File: src/rtl/signed_prod_acc.sv
// Purpose: accumulate ACC_LEN signed products, scale by >>>SHIFT with round-half-up, saturate to DOUT_W.
// Latency: dout_vld rises one cycle after the last sample of a block is accepted.
// Backpressure: din_rdy drops while a result is pending; dout holds until dout_vld & dout_rdy.
module signed_prod_acc #(
  parameter int DIN_W   = 16,
  parameter int ACC_LEN = 8,
  parameter int SHIFT   = 2,
  parameter int DOUT_W  = 16
) (
  input  logic                     clk,
  input  logic                     rst_n,
  input  logic                     clr,
  input  logic signed [DIN_W-1:0]  din,
  input  logic                     din_vld,
  output logic                     din_rdy,
  output logic signed [DOUT_W-1:0] dout,
  output logic                     dout_vld,
  input  logic                     dout_rdy,
  output logic                     sat_flag
);

  localparam int CNT_W = $clog2(ACC_LEN);
  // Accumulator wide enough that ACC_LEN full-scale products cannot overflow.
  localparam int AW    = DIN_W + CNT_W;
  // One extra bit so adding the rounding half cannot wrap.
  localparam int RW    = AW + 1;
  // Compare width covers both the rounded sum and the output range plus a sign bit.
  localparam int CW    = ((RW > DOUT_W) ? RW : DOUT_W) + 1;

  localparam logic [CNT_W-1:0] LAST = CNT_W'(ACC_LEN - 1);
  localparam logic signed [CW-1:0] MAXV = {{(CW-DOUT_W+1){1'b0}}, {(DOUT_W-1){1'b1}}};
  localparam logic signed [CW-1:0] MINV = {{(CW-DOUT_W+1){1'b1}}, {(DOUT_W-1){1'b0}}};

  typedef enum logic {
    ACC = 1'b0,
    OUT = 1'b1
  } state_t;

  state_t                    state;
  logic signed [AW-1:0]      acc;
  logic signed [AW-1:0]      sum;
  logic [CNT_W-1:0]          cnt;
  logic signed [RW-1:0]      sum_ext;
  logic signed [RW-1:0]      rnd_sum;
  logic signed [CW-1:0]      scaled;
  logic signed [DOUT_W-1:0]  clamped;
  logic                      sat_now;
  logic                      accept;

  // Ready depends on state only, so there is no combinational path from din_vld or dout_rdy.
  assign din_rdy = (state == ACC);
  assign accept  = din_vld & din_rdy;

  // Full-precision running sum including the sample on the input this cycle.
  assign sum     = acc + AW'(din);
  assign sum_ext = RW'(sum);

  generate
    if (SHIFT > 0) begin : g_round
      localparam logic signed [RW-1:0] HALF = RW'(1) <<< (SHIFT - 1);
      // floor(x + 0.5): add half an LSB of the result, then arithmetic shift.
      assign rnd_sum = (sum_ext + HALF) >>> SHIFT;
    end else begin : g_no_round
      assign rnd_sum = sum_ext;
    end
  endgenerate

  assign scaled = CW'(rnd_sum);

  // Clamp the scaled sum into the signed output range and flag when it had to.
  always_comb begin
    sat_now = 1'b0;
    clamped = DOUT_W'(scaled);
    if (scaled > MAXV) begin
      clamped = MAXV[DOUT_W-1:0];
      sat_now = 1'b1;
    end else if (scaled < MINV) begin
      clamped = MINV[DOUT_W-1:0];
      sat_now = 1'b1;
    end
  end

  // Block FSM: accumulate in ACC, present the result in OUT until handshake; clr wins over all.
  always_ff @(posedge clk or negedge rst_n) begin
    if (!rst_n) begin
      state    <= ACC;
      acc      <= '0;
      cnt      <= '0;
      dout     <= '0;
      dout_vld <= 1'b0;
      sat_flag <= 1'b0;
    end else if (clr) begin
      state    <= ACC;
      acc      <= '0;
      cnt      <= '0;
      dout_vld <= 1'b0;
      sat_flag <= 1'b0;
    end else begin
      case (state)
        ACC: begin
          if (accept) begin
            if (cnt == LAST) begin
              dout     <= clamped;
              dout_vld <= 1'b1;
              if (sat_now) begin
                sat_flag <= 1'b1;
              end
              acc      <= '0;
              cnt      <= '0;
              state    <= OUT;
            end else begin
              acc <= sum;
              cnt <= cnt + CNT_W'(1);
            end
          end
        end
        OUT: begin
          if (dout_rdy) begin
            dout_vld <= 1'b0;
            state    <= ACC;
          end
        end
        default: begin
          state    <= ACC;
          dout_vld <= 1'b0;
        end
      endcase
    end
  end

endmodule
File: config.mk
export PLATFORM = ihp-sg13g2
export DESIGN_NAME = signed_prod_acc
export DESIGN_NICKNAME = d
export VERILOG_FILES = /design/src/rtl/signed_prod_acc.sv
export SDC_FILE = /design/constraint.sdc
export NUM_CORES = 1
export LEC_CHECK = 0
export BUFFER_PORTS_ARGS = -buffer_cell sg13g2_buf_2
export CORE_MARGIN = 30
export CORE_UTILIZATION = 45
export DETAILED_ROUTE_END_ITERATION = 10
export PLACE_DENSITY_LB_ADDON = 0.15
export SLEW_MARGIN = 0
export SYNTH_ARGS = -nofsm -noshare
export SYNTH_HDL_FRONTEND = slang
export SYNTH_SLANG_ARGS = --single-unit
export TNS_END_PERCENT = 5
File: constraint.sdc
create_clock -name clk -period 3.39 [get_ports clk]
set_input_delay 0.678 -clock clk [delete_from_list [all_inputs] [get_ports clk]]
set_output_delay 0.678 -clock clk [all_outputs]
set_load 0.01 [all_outputs]
# Word level (Yosys, flattened, before mapping)
# Index checks and enable logic that the tools add are counted.
[word_totals] in_bits=21 wordCells=53 output_inout_bits=19 register_bits=41
[op_classes] add_sub_neg=3 bitwise=3 n_eq_ne=5 reduce_logical=7 magnitude_cmp=2 mux=27
[ops] op="2-to-1 mux 19 bit" count=4
[ops] op="2-to-1 mux 16 bit" count=2
[ops] op="adder 19 x 3 -> 20 bit (second input constant)" count=1
[ops] op="adder 19 x 16 -> 19 bit" count=1
[ops] op="> comparator 18 x 16 -> 1 bit (second input constant)" count=1
[ops] op="less-than comparator 18 x 16 -> 1 bit (second input constant)" count=1
[ops] op="2-to-1 mux 1 bit" count=15
[ops] op="2-to-1 mux 3 bit" count=4
[ops] op="AND reduction 4 bit" count=2
[ops] op="!= test 3 x 2 -> 1 bit (second input constant)" count=2
[ops] op="nonzero test 2 bit" count=3
[ops] op="one-hot mux 1 bit (2 select lines)" count=2
[ops] op="adder 3 x 1 -> 3 bit (second input constant)" count=1
[ops] op="equality test 3 bit (second input constant)" count=1
[ops] op="!= test 3 bit (second input constant)" count=1
[ops] op="AND reduction 3 bit" count=1
[ops] op="!= test 2 bit (second input constant)" count=1
[ops] op="inverter 1 bit" count=2
[ops] op="AND reduction 2 bit" count=1
[ops] op="bitwise AND 1 bit" count=1

# Depth between registers and ports, before layout
# Gate-level depths: netlist of run 1.
[logic_depth] ltp_word=10 ltp_mapped=17 mapped_depth_nobuf=11

# Least setup slack after synthesis of run 1
# No wires, ideal clock.
[synth_path] kind="input to register" startpoint="input port din[5]" endpoint="register dout[12]" t_arrival_ns=2.670 required_ns=3.252 cell_stages=16 setup_time_ns=0.138 n_path_buf=5 setup_slack_ns=0.582 path_cell_list="buf_2 > nand4_1 > nand4_1 > buf_2 > nor4_1 > nor2_2 > a22oi_1 > buf_4 > mux2_1 > a221oi_1 > buf_2 > and4_2 > and3_2 > buf_8 > o21ai_1 > a221oi_1"
[synth_between] elab_chain_len=5 elab_cells_between_ends=6 classes_between="add/sub (2); order compare (2); mux (2)"
[synth_lines] element="start: declaration" line="13" source="input logic signed [DIN_W-1:0] din,"
[synth_lines] element="adder 19 x 16 -> 19 bit *" line="55" source="assign sum = acc + AW'(din);"
[synth_lines] element="adder 19 x 3 -> 20 bit *" line="62" source="assign rnd_sum = (sum_ext + HALF) >>> SHIFT;"
[synth_lines] element="less-than comparator 18 x 16 -> 1 bit" line="77" source="end else if (scaled < MINV) begin"
[synth_lines] element="2-to-1 mux 16 bit" line="77"
[synth_lines] element="2-to-1 mux 16 bit *" line="74" source="if (scaled > MAXV) begin"
[synth_lines] element="end signal: assignment" line="103" source="dout <= clamped;"
[synth_lines] element="end: declaration" line="16" source="output logic signed [DOUT_W-1:0] dout,"
# Mark *: on every way between the ends. The rest lies on a longest branch, timed or not.
# A chain may end at the register's enable or synchronous reset.

# Worst setup path in the final report of run 1
[layout_path] startpoint="input port din[0]" endpoint="register dout[15]"
# Same word-level chain as after synthesis.

==> summary.txt, run 1 <==
Detailed routing
  – Wire length on Metal3: 5950 um
  – Initial DRC count: 153
  – Vias: 3363
  – WL per Instance: 25.2 um
  – Drt pass-1 iters: 5
  – Drc violations: 0
  – Metal2 Wirelength: 6690 um
  – Metal4 wire length: 357 um
  – Vias/cell: 6.53
  – Total Routed Length: 13000 um
  – ANT nets after route: 0

STA
  – Setup TNS: 0 ps
  – Final Hold Fails: 0
  – Hold slack final: 283 ps
  – Least-Margin Pin Slew: 407 ps
  – Clock skew: 11.0 ps
  – # setup viols final: 0
  – F_max: 329 MHz
  – Max Slew Vio Count: 0
  – Crit path time final: 3040 ps
  – RSZ-0062 raised after global routing: no
  – Crit share post-route: 89.6%
  – Slew HR: 83.8%
  – Max-fanout violation count: 0

Yosys
  – Main synth FF type: dfrbpq_1
  – Seq/Total Area, Yosys: 31.4%
  – Syn nets: 489
  – Cell count after synthesis: 468
  – Syn_area_per_cell: 13.7 sq um
  – Unique masters post-synth: 33
  – Cell taking the most area after synthesis: dfrbpq_1
  – Area contributors post-synth: dfrbpq_1 (31%), o21ai_1 (7.7%), xnor2_1 (7.5%)
  – Synth Cell Area: 0.00640 sq mm
  – Top cell type's share of synthesized area: 31.4%
  – Synth Register Bits: 41
  – YS warnings: 1

CTS
  – Cts repair resizes: 0
  – Clk root buf: buf_4
  – Worst-Skew Late Latency: 240 ps
  – CTS tree: done
  – Htree depth: 3
  – Num CTS Buffers: 9
  – Post-CTS Hold Buffers: 0
  – Post-CTS Setup Inserts: 0
  – Sink Count: 41
  – Worst-path clk slew: 40 ps
  – Clock buffer depth: 2

Global route
  – Metal3 Use GR: 9.27%
  – Metal4 usage: 0%
  – Initial antenna violation count: 0
  – Largest net degree at the start of global routing: 9
  – Total track usage: 5.60%
  – Global-route wire length before repair: 20600 um
  – GRT busiest layer: Metal2
  – Metal2 usage: 13.6%
  – Grt total ovfl: 0
  – Vias in the first global route: 3302

Hold path
  – Class of the worst hold path: flop to flop
  – Cell count of the worst hold path: 2
  – Worst min-delay path startpoint: dout[8]

Layout
  – Reg area: 0.00201 sq mm
  – Core Util, Final: 48.9%
  – Most common cell after layout, fill and taps aside: o21ai_1
  – Filler cells: 856
  – Antenna cells: 0
  – Most frequent cells in the layout: o21ai_1 (54), nand2_1 (45), dfrbpq_1 (41), buf_2 (40), nor2_1 (39)
  – Layout Area Growth over Synthesis: 6.24%
  – Footprint of the multi-input gates: 0.00391 sq mm
  – Layout Cells excl Fill: 515
  – Share of cells above drive strength 1: 10.5%
  – Finished Cell Area: 0.00679 sq mm
  – Layout Nets: 531

Die
  – Die height: 179 um
  – Starting density of the core: 46.0%
  – Die X-Extent: 179 um
  – DIE AREA: 0.0321 sq mm
  – CORE AREA: 0.0139 sq mm
  – Rows: 31
  – Tapcell Cnt: 0
  – Top Ports: 40

Worst setup path
  – Crit-path max cell delay: 370 ps
  – CP Class: input port to flop
  – Worst reg2reg startpoint: acc[1]
  – CP Capture Type: flop
  – CP startpoint kind: input port
  – Worst r2r path cells: 14
  – CP Max Fanout: 8
  – Req. time, crit path: 3510 ps
  – Slowest cell on the critical path: a221oi_1
  – Critical path arrival: 3150 ps
  – Crit path from: din[0]
  – Worst path cell trace: buf_2 > nand3_1 > a221oi_1 > a21oi_2 > o21ai_1 > buf_1 > a221oi_1 > buf_1 > or3_1 > o21ai_1 > and4_2 > and3_2 > buf_1 > a21oi_1 > mux2_1
  – Most common cell on crit path: buf_1

Power and ir drop
  – Pwr/cell area: 195 mW/mm^2
  – VDD IR max: 2590 uV
  – Static Leak: 0.467 uW

Status
  – Outcome: finished clean

Placed design
  – Port-buffer cells: 39
  – Post-DP Area: 0.00663 sq mm
  – Placer Congestion: 0.487
  – DP Wirelength: 10500 um
  – Post-Place Cells: 499

Flow run
  – Max_cap viols: 0
layout make-up:
cell class / count / area share (%)
sequential: 41 / 29.6
inverter: 17 / 1.36
timing repair buffer: 75 / 9.08
multi-input combinational: 366 / 57.5
clock buffer: 9 / 1.92
clock inverter: 7 / 0.561
power breakdown:
group / switching, uW / total, uW / internal (uW)
combinational: 225 / 379 / 154
sequential: 29.8 / 717 / 688
clock: 126 / 230 / 104
flip-flops by register name, indices dropped and copies added (netlist names):
signal    count
dout         16
sat_flag      1
cnt           3
state         1
dout_vld      1
acc          19
worst max-delay path, delay by kind of cell:
kind / cells / cell delay, ps
buf+inv: 4 / 560
compound gates: 6 / 1050
simple gates: 4 / 730
mux: 1 / 120
kinds of logic (layout without fill, tap and decap cells):
| family | after synthesis | after routing | synth area share, % |
|---|---|---|---|
| simple gates | 180 | 180 | 25.0 |
| compound gates | 120 | 120 | 20.5 |
| buf+inv | 61 | 108 | 7.49 |
| xor+xnor | 54 | 54 | 12.3 |
| flops | 41 | 41 | 31.4 |
| mux | 12 | 12 | 3.40 |
stage by stage:
stage | worst slack [ps] | total power (uW)
2_1_floorplan | 582 | 1020
3_3_place_gp | 255 | 1100
3_5_place_dp | 166 | 1100
4_1_cts | 414 | 1340
5_1_grt | 168 | 1400
6_report | 354 | 1330
cells in the mapped netlist (11+ instances only):
cell type  count
mux2_1        12
a21o_1        21
xnor2_1       33
a21oi_1       13
dfrbpq_1      41
nand2_1       45
buf_1         32
a221oi_1      23
inv_1         17
nor3_1        21
o21ai_1       54
nor2_1        39
or3_1         12
nand3_1       11
xor2_1        21
layer usage:
metal,vias to the layer above,share of wire (%)
Metal4,0,2.7
Metal3,82,46
Metal5,-,0
Metal1,1747,-
Metal2,1534,51
path summary, 6_finish.rpt:
check                           slack (ps)  endpoint
max in group asynchronous             2010   dout[0]
min in group asynchronous              680    acc[7]
worst min-delay path                   280   dout[8]
worst min register to register         280   dout[8]
worst max-delay path                   350  dout[15]
worst max register to register         590  dout[15]
Note: power is estimated with default switching activity, not from simulation.
==> run 2: changes to the inputs <==
CTS_BUF_LIST = sg13g2_buf_8   (was default)
==> summary.txt, run 2 (synthesis results as in run 1) <==
Status
  – Outcome: finished clean (unchanged)

Global route
  – Largest net degree at the start of global routing: 9 (unchanged)
  – Initial antenna violation count: 0 (unchanged)
  – Global-route wire length before repair: 20700 um (was 20600 um)
  – Vias in the first global route: 3311 (was 3302)
  – Grt total ovfl: 0 (unchanged)
  – Total track usage: 5.63% (was 5.60%)

Worst setup path
  – Most common cell on crit path: buf_1 (unchanged)
  – Req. time, crit path: 3450 ps (was 3510 ps)
  – CP Class: input port to flop (unchanged)
  – Crit path from: din[0] (unchanged)
  – CP startpoint kind: input port (unchanged)
  – Crit-path max cell delay: 370 ps (about the same)
  – CP top delay family: compound AO/OA/AOI/OAI gates (unchanged)
  – Critical path arrival: 3150 ps (about the same)
  – Worst path cell trace: buf_2 > nand3_1 > a221oi_1 > a21oi_2 > o21ai_1 > buf_1 > a221oi_1 > buf_1 > or3_1 > o21ai_1 > and4_2 > and3_2 > buf_1 > a21oi_1 > mux2_1 (unchanged)
  – Buf/Inv on CP: 4 (unchanged)
  – Worst reg2reg startpoint: acc[1] (unchanged)
  – CP Capture Type: flop (unchanged)
  – Slowest cell on the critical path: a221oi_1 (unchanged)
  – CP Max Fanout: 8 (unchanged)

Layout
  – Reg area: 0.00201 sq mm (unchanged)
  – Largest Register: acc (unchanged)
  – Largest registers: acc x19, dout x16, cnt x3 (unchanged)
  – Max reg flops: 19 (unchanged)
  – Most frequent cells in the layout: o21ai_1 (54), nand2_1 (45), dfrbpq_1 (41), buf_2 (40), nor2_1 (39) (unchanged)
  – Most common cell after layout, fill and taps aside: o21ai_1 (unchanged)
  – Layout Nets: 531 (unchanged)
  – Core Util, Final: 49.5% (was 48.9%)
  – Layout Area Growth over Synthesis: 7.52% (was 6.24%)
  – Share of cells above drive strength 1: 10.5% (unchanged)
  – Filler cells: 851 (was 856)
  – Footprint of the multi-input gates: 0.00391 sq mm (unchanged)
  – Antenna cells: 0 (unchanged)

Hold path
  – Worst min-delay path startpoint: dout[8] (unchanged)
  – Class of the worst hold path: flop to flop (unchanged)

STA
  – # setup viols final: 0 (unchanged)
  – Final Hold Fails: 0 (unchanged)
  – Crit path time final: 3090 ps (was 3040 ps)
  – Clock skew: 8.23 ps (was 11.0 ps)
  – Max-fanout violation count: 0 (unchanged)
  – Setup TNS: 0 ps (unchanged)
  – Max Slew Vio Count: 0 (unchanged)
  – Crit share post-route: 91.1% (was 89.6%)
  – F_max: 324 MHz (was 329 MHz)
  – RSZ-0062 raised after global routing: no (unchanged)
  – Least-Margin Pin Slew: 397 ps (was 407 ps)
  – Slew HR: 84.2% (was 83.8%)

Detailed routing
  – Drc violations: 0 (unchanged)
  – Wire length on Metal3: 5950 um (unchanged)
  – Metal2 Wirelength: 6530 um (was 6690 um)
  – Metal4 wire length: 507 um (was 357 um)
  – WL per Instance: 25.2 um (about the same)
  – Initial DRC count: 188 (was 153)
  – Vias: 3326 (was 3363)
  – Drt pass-1 iters: 4 (was 5)
  – Vias/cell: 6.46 (was 6.53)
  – ANT nets after route: 0 (unchanged)
  – Total Routed Length: 13000 um (about the same)

Power and ir drop
  – Clock Power Share: 23.9% (was 17.4%)
  – Pint: 1050 uW (was 946 uW)
  – Combinational group share of total power: 26.2% (was 28.6%)
  – VDD IR max: 2940 uV (was 2590 uV)
  – P_sw: 398 uW (was 381 uW)
  – Pwr/cell area: 210 mW/mm^2 (was 195 mW/mm^2)
  – Power share of the sequential group: 49.9% (was 54.1%)
  – Sw Share: 27.6% (was 28.7%)
  – Static Leak: 0.465 uW (was 0.467 uW)

Placed design
  – Placer Congestion: 0.487 (unchanged)
  – Port-buffer cells: 39 (unchanged)
  – DP Wirelength: 10500 um (unchanged)

CTS
  – Clk root buf: buf_8 (was buf_4)
  – CTS tree: done (unchanged)
  – Clock buffer depth: 2 (unchanged)
  – Post-CTS Hold Buffers: 0 (unchanged)
  – Worst-path clk slew: 30 ps (was 40 ps)
  – Worst-Skew Late Latency: 180 ps (was 240 ps)
  – Sink Count: 41 (unchanged)
  – Htree depth: 3 (unchanged)
  – Cts repair resizes: 0 (unchanged)
  – Post-CTS Setup Inserts: 0 (unchanged)
  – Num CTS Buffers: 9 (unchanged)

Die
  – Top Ports: 40 (unchanged)
  – Starting density of the core: 46.0% (unchanged)
  – Rows: 31 (unchanged)
  – CORE AREA: 0.0139 sq mm (unchanged)
  – Die X-Extent: 179 um (unchanged)
  – DIE AREA: 0.0321 sq mm (unchanged)
  – Die height: 179 um (unchanged)
  – Tapcell Cnt: 0 (unchanged)

Flow run
  – Max_cap viols: 0 (unchanged)
run 2: layout make-up:
class | count | area share (%)
multi-input combinational | 366 | 56.8
sequential | 41 | 29.2
timing repair buffer | 75 | 8.97
clock buffer | 9 | 3.09
inverter | 17 | 1.35
clock inverter | 7 | 0.554
run 2: worst register-to-register path, stage by stage (launching register included):
cell and delay, ps:
dfrbpq_1 250, nand3_1 150, a221oi_1 370, a21oi_2 180
o21ai_1 200, buf_1 170, a221oi_1 120, buf_1 160
or3_1 170, o21ai_1 90, and4_2 260, and3_2 170
buf_1 160, a21oi_1 100, mux2_1 120
run 2: layer usage:
metal / up-vias / GRT usage, % / part of all wire (%)
Metal1: 1747 / - / -
Metal2: 1503 / 13.6 / 50
Metal3: 76 / 9.37 / 46
Metal4: 0 / 0 / 3.9
Metal5: - / 0 / 0
run 2: power groups by stage:
stage	Sequential (uW)	Combinational, uW	Clock (uW)
after floorplan	705	312	0
after global placement	725	372	0
after detailed placement	726	377	0
after CTS	720	378	356
after global routing	724	421	375
final	720	379	346
run 2: through the flow:
stage               worst slack (ps)  total power [uW]  cell area, sq um  hold WS, ps  std cells
floorplan                        582              1020              6400          287        468
global placement                 255              1100              6630          276        499
detailed placement               166              1100              6630          276        499
CTS                              351              1450              6880          284        515
global route                     103              1520              6880          300        515
finish                           300              1440              6880          279        515
run 2: final timing paths:
path,to,slack [ps],cells after the start
worst max-delay path,dout[15],300,15
worst min-delay path,dout[8],280,2
worst min register to register,dout[8],280,2
min in group asynchronous,acc[7],740,1
max in group asynchronous,dout[0],1960,4
worst max register to register,dout[15],600,14
==> run 3: changes to the inputs <==
CELL_PAD_IN_SITES_DETAIL_PLACEMENT = 1   (was default)
CELL_PAD_IN_SITES_GLOBAL_PLACEMENT = 2   (was default)
CORE_UTILIZATION = 39   (was 45)
==> summary.txt, run 3 (synthesis results as in run 1) <==
Global route
  – Vias in the first global route: 3605 (was 3311)
  – Grt total ovfl: 0 (unchanged)
  – Largest net degree at the start of global routing: 9 (unchanged)
  – Total track usage: 5.66% (was 5.63%)
  – Initial antenna violation count: 0 (unchanged)
  – Global-route wire length before repair: 23500 um (was 20700 um)

Worst setup path
  – CP Class: input port to flop (unchanged)
  – Req. time, crit path: 3450 ps (about the same)
  – Crit path from: din[0] (unchanged)
  – CP Max Fanout: 8 (unchanged)
  – Reg-to-reg endpoint: dout[15] (unchanged)
  – CP startpoint kind: input port (unchanged)
  – Buf/Inv on CP: 3 (was 4)
  – R2R setup slack: 590 ps (was 600 ps)
  – Crit-path max cell delay: 300 ps (was 370 ps)
  – Slowest cell on the critical path: nor4_1 (was a221oi_1)
  – Worst path cell trace: buf_2 > a21oi_1 > a221oi_1 > buf_1 > nor4_1 > nor2_1 > a221oi_1 > mux2_1 > o21ai_1 > and4_2 > and3_2 > buf_1 > a21oi_1 > mux2_1 (was buf_2 > nand3_1 > a221oi_1 > a21oi_2 > o21ai_1 > buf_1 > a221oi_1 > buf_1 > or3_1 > o21ai_1 > and4_2 > and3_2 > buf_1 > a21oi_1 > mux2_1)
  – Critical path arrival: 3130 ps (was 3150 ps)
  – Worst r2r path cells: 13 (was 14)
  – Worst reg2reg startpoint: acc[5] (was acc[1])
  – CP top delay family: simple AND/OR/NAND/NOR gates (was compound AO/OA/AOI/OAI gates)
  – CP Capture Type: flop (unchanged)

STA
  – Crit path time final: 3070 ps (was 3090 ps)
  – Max-fanout violation count: 0 (unchanged)
  – Setup TNS: 0 ps (unchanged)
  – Crit share post-route: 90.6% (was 91.1%)
  – Slew HR: 85.8% (was 84.2%)
  – # setup viols final: 0 (unchanged)
  – Least-Margin Pin Slew: 355 ps (was 397 ps)
  – Max Slew Vio Count: 0 (unchanged)
  – Clock skew: 5.41 ps (was 8.23 ps)
  – Final Hold Fails: 0 (unchanged)
  – RSZ-0062 raised after global routing: no (unchanged)
  – F_max: 325 MHz (was 324 MHz)
  – Hold slack final: 279 ps (about the same)

CTS
  – Clock buffer depth: 2 (unchanged)
  – Worst-Skew Late Latency: 180 ps (about the same)
  – Clk root buf: buf_8 (unchanged)
  – Worst-path clk slew: 30 ps (about the same)
  – Num CTS Buffers: 9 (unchanged)
  – Sink Count: 41 (unchanged)
  – CTS tree: done (unchanged)
  – Post-CTS Setup Inserts: 0 (unchanged)
  – Post-CTS Hold Buffers: 0 (unchanged)
  – Htree depth: 3 (unchanged)
  – Cts repair resizes: 0 (unchanged)

Placed design
  – Port-buffer cells: 39 (unchanged)
  – Post-Place Cells: 500 (was 499)
  – Placer Congestion: 0.508 (was 0.487)
  – DP Wirelength: 12000 um (was 10500 um)
  – Post-DP Area: 0.00663 sq mm (about the same)

Layout
  – Largest Register: acc (unchanged)
  – Antenna cells: 0 (unchanged)
  – Max reg flops: 19 (unchanged)
  – Share of cells above drive strength 1: 10.3% (was 10.5%)
  – Largest registers: acc x19, dout x16, cnt x3 (unchanged)
  – Most common cell after layout, fill and taps aside: o21ai_1 (unchanged)
  – Most frequent cells in the layout: o21ai_1 (54), nand2_1 (45), dfrbpq_1 (41), nor2_1 (39), buf_2 (39) (was o21ai_1 (54), nand2_1 (45), dfrbpq_1 (41), buf_2 (40), nor2_1 (39))
  – Layout Nets: 532 (was 531)
  – Core Util, Final: 43.2% (was 49.5%)
  – Layout Cells excl Fill: 516 (was 515)
  – Finished Cell Area: 0.00688 sq mm (about the same)
  – Layout Area Growth over Synthesis: 7.60% (was 7.52%)

Detailed routing
  – Drc violations: 0 (unchanged)
  – Vias/cell: 6.45 (was 6.46)
  – Vias: 3329 (was 3326)
  – ANT nets after route: 0 (unchanged)
  – Total Routed Length: 14800 um (was 13000 um)
  – Drt pass-1 iters: 4 (unchanged)
  – Initial DRC count: 134 (was 188)
  – WL per Instance: 28.7 um (was 25.2 um)

Die
  – Die height: 188 um (was 179 um)
  – Rows: 33 (was 31)
  – DIE AREA: 0.0354 sq mm (was 0.0321 sq mm)
  – Die X-Extent: 188 um (was 179 um)
  – Top Ports: 40 (unchanged)
  – Starting density of the core: 40.2% (was 46.0%)
  – CORE AREA: 0.0159 sq mm (was 0.0139 sq mm)
  – Tapcell Cnt: 0 (unchanged)

Status
  – Outcome: finished clean (unchanged)

Hold path
  – Cell count of the worst hold path: 2 (unchanged)
  – Class of the worst hold path: flop to flop (unchanged)
  – Hold-critical path endpoint: dout[3] (was dout[8])
  – Worst min-delay path startpoint: dout[3] (was dout[8])

Power and ir drop
  – VDD IR max: 1460 uV (was 2940 uV)
  – Pwr/cell area: 212 mW/mm^2 (was 210 mW/mm^2)
  – Static Leak: 0.545 uW (was 0.465 uW)

Flow run
  – Max_cap viols: 0 (unchanged)
run 3: changes by cell type in the layout (fill, tap and decap cells not counted):
cell   before  now
buf_1      35   37
buf_2      40   39
run 3: how the worst max path moves through the flow:
| stage | endpoint | depth (start not counted) |
|---|---|---|
| global placement | dout[15] | 14 |
| CTS | dout[10] | 14 |
| floorplan | dout[12] | 16 |
| detailed placement | dout[10] | 14 |
| finish | dout[15] | 14 |
| global route | dout[10] | 14 |
run 3: area by class of cell:
type | instances | area (sq um)
Multi-Input combinational cell | 366 | 3910
Inverter | 17 | 92.5
Timing Repair Buffer | 76 | 622
Clock buffer | 9 | 212
Clock inverter | 7 | 38.1
Fill cell | 1176 | 9040
Sequential cell | 41 | 2010
run 3: worst min-delay path, cell delays in order (launching register included):
cell and delay [ps]:
dfrbpq_1 170, nand2_1 30, o21ai_1 40
run 3: power breakdown:
part / switching (uW) / total [uW] / internal, uW
Sequential: 29.2 / 719 / 690
Clock: 150 / 352 / 202
Combinational: 235 / 390 / 155
run 3: per-layer routing:
| layer | vias to the layer above | track usage [%] | routed length [um] |
|---|---|---|---|
| Metal1 | 1759 | - | - |
| Metal2 | 1534 | 13.8 | 7740 |
| Metal3 | 36 | 9.32 | 6810 |
| Metal4 | 0 | 0 | 262 |
| Metal5 | - | 0 | 0 |
run 3: metrics by stage:
stage	total power, uW	setup slack (ps)
final	1460	318
after global placement	1110	224
after global routing	1540	27.0
after CTS	1470	324
after detailed placement	1120	140
after floorplan	1020	582
